**src/rtl/framed_serial_to_parallel.sv**
```systemverilog
// Serial-to-parallel receiver: shifts qualified bits in, latches each complete
// WIDTH-bit frame into a holding register, and resynchronises on frameSync.
module framed_serial_to_parallel #(
  parameter int WIDTH     = 8,
  parameter bit MSB_FIRST = 1'b1
) (
  input  logic                     clock,
  input  logic                     resetN,
  input  logic                     shiftEnable,
  input  logic                     dataIn,
  input  logic                     frameSync,
  input  logic                     outputEnable,
  output logic [WIDTH-1:0]         outputs,
  output logic                     dataOut,
  output logic                     frameValid,
  output logic                     frameError,
  output logic [$clog2(WIDTH)-1:0] bitCount
);

  localparam int CW = $clog2(WIDTH);
  localparam logic [CW-1:0] LAST_BIT = CW'(WIDTH - 1);

  logic [WIDTH-1:0] shift_reg;
  logic [WIDTH-1:0] shift_next;
  logic [WIDTH-1:0] hold_reg;
  logic [CW-1:0]    count_reg;
  logic             valid_reg;
  logic             error_reg;

  generate
    if (MSB_FIRST) begin : g_msb_first
      assign shift_next = {shift_reg[WIDTH-2:0], dataIn};
      assign dataOut    = shift_reg[WIDTH-1];
    end else begin : g_lsb_first
      assign shift_next = {dataIn, shift_reg[WIDTH-1:1]};
      assign dataOut    = shift_reg[0];
    end
  endgenerate

  always_ff @(posedge clock) begin
    if (!resetN) begin
      shift_reg <= '0;
      hold_reg  <= '0;
      count_reg <= '0;
      valid_reg <= 1'b0;
      error_reg <= 1'b0;
    end else begin
      // Strobes default low so each lasts exactly one cycle.
      valid_reg <= 1'b0;
      error_reg <= 1'b0;
      if (shiftEnable) begin
        shift_reg <= shift_next;
        if (frameSync) begin
          count_reg <= CW'(1);
          error_reg <= (count_reg != '0);
        end else if (count_reg == LAST_BIT) begin
          count_reg <= '0;
          hold_reg  <= shift_next;
          valid_reg <= 1'b1;
        end else begin
          count_reg <= count_reg + CW'(1);
        end
      end
    end
  end

  generate
    for (genvar gi = 0; gi < WIDTH; gi++) begin : g_gate
      assign outputs[gi] = outputEnable & hold_reg[gi];
    end
  endgenerate

  assign frameValid = valid_reg;
  assign frameError = error_reg;
  assign bitCount   = count_reg;

endmodule

```
**config.mk**
```make
export PLATFORM = ihp-sg13g2
export DESIGN_NAME = framed_serial_to_parallel
export DESIGN_NICKNAME = d
export VERILOG_FILES = /design/src/rtl/framed_serial_to_parallel.sv
export SDC_FILE = /design/constraint.sdc
export NUM_CORES = 1
export LEC_CHECK = 0
export BUFFER_PORTS_ARGS = -buffer_cell sg13g2_buf_1
export CAP_MARGIN = 20
export CORE_AREA = 18 18 81 84
export CTS_CLUSTER_SIZE = 6
export DETAILED_ROUTE_END_ITERATION = 10
export DIE_AREA = 0 0 99 102
export PLACE_DENSITY = 0.79
export SKIP_LAST_GASP = 1
export SLEW_MARGIN = 40
export SYNTH_ARGS = -nofsm -noshare
export SYNTH_HDL_FRONTEND = slang
export SYNTH_SLANG_ARGS = --single-unit
export TNS_END_PERCENT = 100
```
**constraint.sdc**
```tcl
create_clock -name clock -period 1.4 [get_ports clock]
set_input_delay 0.07 -clock clock [delete_from_list [all_inputs] [get_ports clock]]
set_output_delay 0.07 -clock clock [all_outputs]
set_load 0.005 [all_outputs]
```
-- Yosys cells after proc, flatten, opt, wreduce, memory -nomap -nowiden
Cells that the tools add are included.
Widths: inputs -> output; s select.
- output and inout bits: 14
- register bits: 21
- input bits: 6
- bitwise gates (word level): 11
- add/subtract/negate cells: 1
- equal/unequal tests: 1
- reductions and logical operators: 4
- multiplexer cells: 3
- operator list (kind ; number):
    $and 1x1->1 ; 8
    $mux 3 ; 2
    $reduce_and 3->1 ; 2
    $add 3x1->3 const B ; 1
    $eq 3x3->1 const B ; 1
    $not 1->1 ; 3
    $reduce_bool 3->1 ; 1
    $reduce_or 3->1 ; 1
    $mux 1 ; 1

-- Logic depth before layout (Yosys ltp)
Gate-level depths: netlist (run 1).
- depth after elaboration: 3
- gate-level depth with buffers: 4
- mapped depth without buffers: 3

-- Worst setup path after synthesis (run 1)
No wires, ideal clock.
- kind: register -> register
- start: reg count_reg[0], in the netlist bitCount[0]
- end: reg hold_reg[0]
- path slack: 0.408 ns
- arrival time: 0.870 ns
- setup time: 0.122 ns
- required time: 1.278 ns
- stages on the path, launching flop included: 4
- path through: dfrbpq_1 > nand3b_1 > nor3_2 > mux2_1
- longest elaborated chain between the ends: 2
- RTL lines (item ; RTL line ; text):
    start: declaration ; 26 ; logic [CW-1:0] count_reg;
    start signal: assignment ; 61 ; count_reg <= count_reg + CW'(1);
    $eq 3x3->1 ; 56 ; end else if (count_reg == LAST_BIT) begin
    $reduce_and 3->1 (no line) ; - ;
    end signal: assignment ; 58 ; hold_reg <= shift_next;
    end: declaration ; 25 ; logic [WIDTH-1:0] hold_reg;
Every way passes these cells.
A chain may end at the register's enable or synchronous reset.

-- Final worst setup path (run 1)
- start: reg count_reg[0], in the netlist bitCount[0]
- end: reg hold_reg[7]
The elaborated chain is that of the path after synthesis.

==> results.cfg, run 1 <==
[sta]
maxSlewHeadroom_pct = 91.0
min_period_over_period_pct = 78.7
rsz0062_at_grt = no
hold_viol = 0
setup_tns_ps = 0
finClkSkew_ps = 9.83
fanout_violations = 0
hold_ws_ps = 74.1
fin_crit_ps = 1100
finalSetupViolCount = 0
tightestPinTransition_ps = 226
fmax_mhz = 907
drv_slew = 0

[clock_tree]
cts_buffers = 5
clock-sinks = 21
cts_max_path_buffers = 2
cts_resized = 0
clkLatencyLatePin_ps = 200
cts_tree = built
postCtsSetupBuffers = 0
cts-htree-levels = 2
hold_buffers = 0
path_clk_slew_ps = 60
root_buffer = buf_2

[grt]
grt.total_usage_pct = 4.15
grt-ovfl-total = 0
antenna_found_initial = 0
grt_pass1_vias = 737
grt_pass1_wl_um = 4450
grt_start_max_net_pins = 9

[final_layout]
drive_above_1_share_pct = 5.00
syn_to_final_growth_pct = 19.5
nNetsFinal = 145
diodes = 0

[yosys]
synthFlopType = dfrbpq_1
ys.warnings.count = 1
yosysSeqAreaShare_pct = 56.7
synth_top_cell_area_share_pct = 56.7
synth-seq-cells = 21
yosysMostFrequentCell = and2_1
synthCells = 92
ys_types = 17
synth_area_leaders = dfrbpq_1 (57%), and2_1 (16%), mux2_1 (16%), buf_1 (1.6%), o21ai_1 (1.5%)
synthTopCellsByCount = and2_1 (33), dfrbpq_1 (21), mux2_1 (16)
synthesis.area_sq_um = 1810
synth_top_area_cell = dfrbpq_1
synth.avg_cell_area_sq_um = 19.7

[route]
drt-wirelength-per-cell_um = 19.6
drt_first_pass_iters = 4
vias_per_cell = 5.04
vias = 706
metal2Wirelength_um = 1380
drcViolationCount = 0
drtIter0Drc = 52
wl_um = 2740
metal4_length_um = 82
wl_metal3_um = 1280
ant_nets = 0

[worst_setup_path]
cp.required_ps = 1480
cp_max_fo = 8
path_cells = nand3b_1 -> nor3_2 -> buf_1 -> mux2_1
crit_arrival_ps = 1180
critPathKind = register to register
slowest_stage = dfrbpq_1
start_kind = register
slowest_delay_ps = 250
cp-end-kind = register

[outcome]
outcome = complete, no violations

[pwr]
p_per_area_nw_per_um2 = 493
vdd.ir_drop.worst_mv = 2.00
leakage_nw = 119

[placed_design]
gp_congestion = 0.522
dpl.hpwl_um = 2180
io_buffer_count = 19

[worst_hold_path]
hp-class = primary input to register

[run]
cap_violations = 0

[floorplanning]
core-area_sq_um = 4010
taps = 0
die_area_sq_um = 10100
start_util_pct = 45.2
die_w_um = 99
rows = 17
pin_count = 20
die_h_um = 102
-- cells in the final DEF (no fill, tap or decap), types with 2 or more instances in the layout --
cell type / count
buf_1: 23
dfrbpq_1: 21
nor2_1: 2
inv_1: 5
nand3_1: 2
tiehi: 21
o21ai_1: 3
mux2_1: 16
buf_2: 6
and2_1: 33
-- kinds of logic (layout without fill, tap and decap cells) --
family	after synthesis	after routing	synth area share (%)
multiplexers	16	16	16.0
AO/OA/AOI/OAI	5	5	2.70
flip-flops	21	21	56.7
AND/OR/NAND/NOR	43	43	22.0
other	1	21	0.400
buffers and inverters	6	34	2.20
-- routing by layer --
layer	GRT usage [%]	part of all wire [%]
Metal5	0	0
Metal4	0.235	3.0
Metal2	10.1	50
Metal3	6.61	47
-- where the power goes --
part	internal, mW	total [mW]	switching [mW]
logic	0.0177	0.0441	0.0264
clock network	0.0779	0.208	0.130
registers	0.813	0.818	0.00487
total	0.909	1.07	0.161
-- worst max-delay path, delay by kind of cell (launching register included) --
| kind | cells | cell delay (ps) |
|---|---|---|
| AND/OR/NAND/NOR | 2 | 300 |
| flip-flops | 1 | 250 |
| buffers and inverters | 1 | 230 |
| multiplexers | 1 | 210 |
-- metrics by stage --
| step | instance area (sq um) | utilization, % | power [mW] | cells | setup slack, ps |
|---|---|---|---|---|---|
| 2_1_floorplan | 1960 | - | 0.862 | 112 | 408 |
| 5_1_grt | 2170 | 54.1 | 1.10 | 140 | 229 |
| 3_3_place_gp | 2110 | 52.5 | 0.874 | 132 | 380 |
| 4_1_cts | 2170 | 54.1 | 1.08 | 140 | 299 |
| 3_5_place_dp | 2110 | 52.5 | 0.877 | 132 | 319 |
| 6_report | 2170 | 54.1 | 1.07 | 140 | 298 |
-- path summary, 6_finish.rpt --
check              start           to  slack (ps)  cells after the start
max reg2reg  bitCount[0]  hold_reg[7]         300                      4
max          bitCount[0]  hold_reg[7]         300                      4
min reg2reg  hold_reg[6]  hold_reg[6]         390                      2
min            frameSync   frameError          70                      3
-- final cells by class --
class,instances,area (sq um)
Fill cell,244,1840
Sequential cell,21,1030
Multi-Input combinational cell,64,738
Timing Repair Buffer,24,176
Tie cell,21,152
Clock buffer,5,45.4
Clock inverter,3,16.3
Inverter,2,10.9
Power figures use the tool's default switching activity.
==> run 2: changes to the inputs <==
--- a/config.mk
+++ b/config.mk
@@ -5,13 +5,14 @@
 export SDC_FILE = /design/constraint.sdc
 export NUM_CORES = 1
 export LEC_CHECK = 0
+export ABC_AREA = 1
 export BUFFER_PORTS_ARGS = -buffer_cell sg13g2_buf_1
 export CAP_MARGIN = 20
 export CORE_AREA = 18 18 81 84
 export CTS_CLUSTER_SIZE = 6
 export DETAILED_ROUTE_END_ITERATION = 10
 export DIE_AREA = 0 0 99 102
-export PLACE_DENSITY = 0.79
+export PLACE_DENSITY = 0.81
 export SKIP_LAST_GASP = 1
 export SLEW_MARGIN = 40
 export SYNTH_ARGS = -nofsm -noshare
==> constraint.sdc (replaced) <==
create_clock -name clock -period 1.11 [get_ports clock]
set_input_delay 0.0555 -clock clock [delete_from_list [all_inputs] [get_ports clock]]
set_output_delay 0.0555 -clock clock [all_outputs]
set_load 0.005 [all_outputs]
==> run 2 against run 1 <==
Final cell count rose by 21%. Combinational power up 58%. Total power rose by 29%. Global-route usage increased by 0.55 points. Routed wire length grew 9.8%. Clock power is 25% higher. Sequential share of layout area decreased by 0.93 points. Via count increased by 19%. Critical path type unchanged. Highest routed layer unchanged.
==> results.cfg, run 2 <==
[outcome]
outcome = complete, no violations

[floorplanning]
taps = 0
die_area_sq_um = 10100
core-area_sq_um = 4010
rows = 17
start_util_pct = 47.4
pin_count = 20
die_h_um = 102
die_w_um = 99

[route]
metal4_length_um = 135
routed.top_layer = Metal4
ant_nets = 0
wl_um = 3010
metal2Wirelength_um = 1690
vias_per_cell = 4.96
vias = 839
wl_metal3_um = 1190
drt-wirelength-per-cell_um = 17.8
drcViolationCount = 0
drt_first_pass_iters = 4
drtIter0Drc = 69

[clock_tree]
hold_buffers = 0
cts_tree = built
clock-sinks = 21
clkLatencyLatePin_ps = 210
root_buffer = buf_2
cts_resized = 0
postCtsSetupBuffers = 0
cts_buffers = 5
cts-htree-levels = 2
path_clk_slew_ps = 80
cts_max_path_buffers = 2

[worst_setup_path]
cpMostUsedCell = nor2b_2
critPathKind = register to register
slowest_delay_ps = 240
slowest_stage = dfrbpq_1
path_cells = nand2_2 -> nor2b_2 -> buf_1 -> nand3_1 -> nand2_1 -> nor2b_2
crit_buf_inv = 1
cp.required_ps = 1200
cp_max_fo = 8
start_kind = register
cp-end-kind = register
crit_arrival_ps = 1000
cp_top_family = simple AND/OR/NAND/NOR gates

[worst_hold_path]
hp-class = primary input to register

[sta]
finClkSkew_ps = 15.6
rsz0062_at_grt = no
fin_crit_ps = 917
hold_viol = 0
hold_ws_ps = 29.6
fanout_violations = 0
drv_slew = 0
finalSetupViolCount = 0
fmax_mhz = 1090
tightestPinTransition_ps = 165
setup_tns_ps = 0
maxSlewHeadroom_pct = 93.4
min_period_over_period_pct = 82.6

[final_layout]
drive_above_1_share_pct = 10.7
final_common_cell = buf_1
final_cell_mix = buf_1 (26), inv_1 (21), dfrbpq_1 (21), tiehi (21), nand2_1 (18)
nNetsFinal = 174
diodes = 0
syn_to_final_growth_pct = 16.4
fin_util_pct = 55.2
fillers = 236

[yosys]
synth_area_leaders = dfrbpq_1 (54%), nand2_1 (6.9%), a21oi_1 (5.3%), inv_1 (5.2%), nand3_1 (4.8%)
yosysMostFrequentCell = dfrbpq_1
synthTopCellsByCount = dfrbpq_1 (21), inv_1 (18), nand2_1 (18)
synth_top_area_cell = dfrbpq_1
yosysSeqAreaShare_pct = 54.2
synthFlopType = dfrbpq_1
synth_top_cell_area_share_pct = 54.2
synth-seq-cells = 21
synthCells = 121
ys_types = 19
ys.warnings.count = 1
synth.avg_cell_area_sq_um = 15.7
synthesis.area_sq_um = 1900

[pwr]
leakage_nw = 119
p_per_area_nw_per_um2 = 624
vdd.ir_drop.worst_mv = 3.96

[grt]
grt_start_max_net_pins = 9
antenna_found_initial = 0
grt_pass1_vias = 857
grt_pass1_wl_um = 5140
grt.total_usage_pct = 4.70
grt-ovfl-total = 0

[placed_design]
dpl.hpwl_um = 2470
gp_congestion = 0.463
io_buffer_count = 19

[run]
cap_violations = 0
-- run 2: where the power goes --
group,switching [mW],internal [mW]
registers,0.00877,1.04
clock network,0.162,0.0980
logic,0.0497,0.0199
total,0.220,1.16
-- run 2: cell type report --
| class | instances | area [sq um] | area share, % |
|---|---|---|---|
| flip-flops and latches | 21 | 1030 | 46.5 |
| multi-input cells | 74 | 675 | 30.5 |
| repair buffers | 26 | 189 | 8.53 |
| tie cells | 21 | 152 | 6.89 |
| inverters | 19 | 105 | 4.76 |
| clock buffers | 5 | 45.4 | 2.05 |
| clock inverters | 3 | 16.3 | 0.738 |
-- run 2: tightest hold or removal path: stages --
cell and delay, ps:
buf_1 50, inv_1 40, a21oi_1 60
-- run 2: layer usage --
metal	up-vias	track usage, %
Metal3	28	6.35
Metal2	347	13.1
Metal1	464	-
Metal5	-	0
Metal4	0	0.0940
-- run 2: metrics by stage --
| step | instance area [sq um] | setup WS (ps) | instances | power (mW) |
|---|---|---|---|---|
| floorplan | 2040 | 311 | 141 | 1.12 |
| global placement | 2150 | 262 | 161 | 1.13 |
| detailed placement | 2150 | 218 | 161 | 1.14 |
| CTS | 2210 | 203 | 169 | 1.38 |
| global route | 2210 | 120 | 169 | 1.43 |
| finish | 2210 | 193 | 169 | 1.38 |
-- run 2: cells by family (layout without fill, tap and decap cells) --
family,Yosys count,in the layout,share of synthesized area (%)
buffers and inverters,25,53,9.93
DFF,21,21,54.2
other,1,21,0.382
AOI/OAI and AO/OA,21,21,10.0
and+or+nand+nor,53,53,25.5
-- run 2: path summary, 6_finish.rpt --
| check | slack [ps] | endpoint | depth (start not counted) | start |
|---|---|---|---|---|
| min | 30 | shift_reg[0] | 3 | dataIn |
| max | 190 | hold_reg[0] | 6 | bitCount[0] |
| max reg2reg | 190 | hold_reg[0] | 6 | bitCount[0] |
| min reg2reg | 300 | shift_reg[4] | 2 | shift_reg[3] |
==> run 3: changes to the inputs <==
--- a/config.mk
+++ b/config.mk
@@ -8,11 +8,10 @@
 export ABC_AREA = 1
 export BUFFER_PORTS_ARGS = -buffer_cell sg13g2_buf_1
 export CAP_MARGIN = 20
-export CORE_AREA = 18 18 81 84
+export CORE_UTILIZATION = 49
 export CTS_CLUSTER_SIZE = 6
 export DETAILED_ROUTE_END_ITERATION = 10
-export DIE_AREA = 0 0 99 102
-export PLACE_DENSITY = 0.81
+export PLACE_DENSITY = 0.85
 export SKIP_LAST_GASP = 1
 export SLEW_MARGIN = 40
 export SYNTH_ARGS = -nofsm -noshare
==> constraint.sdc (replaced) <==
create_clock -name clock -period 0.8 [get_ports clock]
set_input_delay 0.04 -clock clock [delete_from_list [all_inputs] [get_ports clock]]
set_output_delay 0.04 -clock clock [all_outputs]
set_load 0.005 [all_outputs]
==> run 3 against run 2 <==
The flow now finishes with violations (setup timing). Clock power rose by 38%. Combinational power rose by 61%. Die area fell by 6.3%. Clock skew fell by 9.2 ps. Critical endpoint is now hold_reg[6]. Worst setup slack got worse by 200 ps. Hold slack improved by 45 ps. Non-clock buffer count rose by 9. Largest power group unchanged. Critical path depth did not move. Register-to-register slack got worse by 200 ps.
==> results.cfg, run 3 (synthesis gave the netlist of run 2 again) <==
[sta]
tightestPinTransition_ps = 152
fin_crit_ps = 809
fanout_violations = 0
min_period_over_period_pct = 101
hold_viol = 0
finClkSkew_ps = 6.43
rsz0062_at_grt = yes
setup_ws_ps = -8.53
fmax_mhz = 1240
drv_slew = 0
hold_ws_ps = 75.0
maxSlewHeadroom_pct = 93.9
finalSetupViolCount = 6

[worst_setup_path]
start_kind = register
slowest_stage = dfrbpq_2
crit_arrival_ps = 890
critPathKind = register to register
cp_max_fo = 8
cp.required_ps = 880
slowest_delay_ps = 210
cp-end-kind = register
path_cells = nand2_2 -> nor2b_2 -> nand2_2 -> buf_8 -> nand2b_1 -> nor2b_2

[route]
drtIter0Drc = 46
drt_first_pass_iters = 4
wl_um = 3030
drt-wirelength-per-cell_um = 17.0
ant_nets = 0
vias_per_cell = 4.81
drcViolationCount = 0
vias = 857

[grt]
grt.total_usage_pct = 4.90
grt-ovfl-total = 0
antenna_found_initial = 0
grt_pass1_vias = 840
grt_pass1_wl_um = 4870
grt_start_max_net_pins = 9

[clock_tree]
clock-sinks = 21
cts_max_path_buffers = 2
cts_buffers = 5
clkLatencyLatePin_ps = 200
root_buffer = buf_2
path_clk_slew_ps = 70
cts-htree-levels = 2
cts_tree = built

[floorplanning]
rows = 16
pin_count = 20
die_h_um = 97.3
die_w_um = 97.3
core-area_sq_um = 3740
start_util_pct = 50.7
taps = 0
die_area_sq_um = 9460

[final_layout]
diodes = 0
ff_latch_area_sq_um = 1030
multi_input_area_sq_um = 675
nNetsFinal = 183
syn_to_final_growth_pct = 23.7
drive_above_1_share_pct = 13.5
fillers = 204
final_cell_mix = buf_1 (29), inv_1 (21), tiehi (21)
final_common_cell = buf_1

[worst_hold_path]
hp-class = primary input to register

[placed_design]
dpl.hpwl_um = 2340
gp_congestion = 0.455
io_buffer_count = 19

[pwr]
p_per_area_nw_per_um2 = 821
vdd.ir_drop.worst_mv = 5.94
power_mw = 1.93
leakage_nw = 96.4

[outcome]
outcome = finished with violations
failed_checks = setup timing

[run]
cap_violations = 0
## run 3: changes by cell type in the layout (fill, tap and decap cells not counted)
cell / delta
buf_2: +1
dfrbpq_1: -2
dlygate4sd3_1: +2
dfrbpq_2: +2
buf_8: +3
buf_1: +3
## run 3: worst paths after layout
| path | startpoint | endpoint | slack [ps] | depth (start not counted) |
|---|---|---|---|---|
| worst min register to register | shift_reg[5] | shift_reg[6] | 310 | 2 |
| worst min-delay path | shiftEnable | bitCount[2] | 80 | 4 |
| worst max register to register | bitCount[1] | hold_reg[6] | -9 | 6 |
| worst max-delay path | bitCount[1] | hold_reg[6] | -9 | 6 |
## run 3: cell type report
class | count | area share [%]
flip-flops and latches | 21 | 43.9
multi-input cells | 74 | 28.7
repair buffers | 35 | 13.7
tie cells | 21 | 6.49
inverters | 19 | 4.48
clock buffers | 5 | 1.93
clock inverters | 3 | 0.695
## run 3: per-stage QoR
| stage | util (%) | worst slack (ps) | cells | setup TNS (ps) | instance area (sq um) |
|---|---|---|---|---|---|
| finish | 62.7 | -8.53 | 178 | -34.8 | 2350 |
| global route | 62.7 | -75.4 | 178 | -431 | 2350 |
| CTS | 60.6 | -0.546 | 173 | -0.546 | 2270 |
| detailed placement | 58.8 | 16.3 | 165 | 0 | 2200 |
| global placement | 58.8 | 49.2 | 165 | 0 | 2200 |
| floorplan | - | 0.901 | 141 | 0 | 2040 |
## run 3: critical path: cells and delay by family, from the launching register on
family	cells	cell delay [ps]
buf+inv	1	100
simple gates	5	370
flops	1	210
## run 3: metal layers
layer | wire, um | up-vias | track usage (%)
Metal4 | 47 | 0 | 0
Metal2 | 1740 | 366 | 13.3
Metal1 | - | 481 | -
Metal3 | 1240 | 10 | 7.11
Metal5 | 0 | - | 0
## run 3: where the power goes
group / internal [mW] / total, mW / switching [mW]
registers: 1.45 / 1.46 / 0.0106
logic: 0.0397 / 0.112 / 0.0722
clock network: 0.136 / 0.360 / 0.224
## run 3: what timing repair did
action / CTS / global route
gates cloned: 0 / 0
hold buffers: 0 / 2
endpoints found under the setup margin: 6 / 8
pin swaps: 0 / 1
gates resized for setup: 1 / 5
setup buffers: 0 / 3
endpoints found under the hold margin: 0 / 2
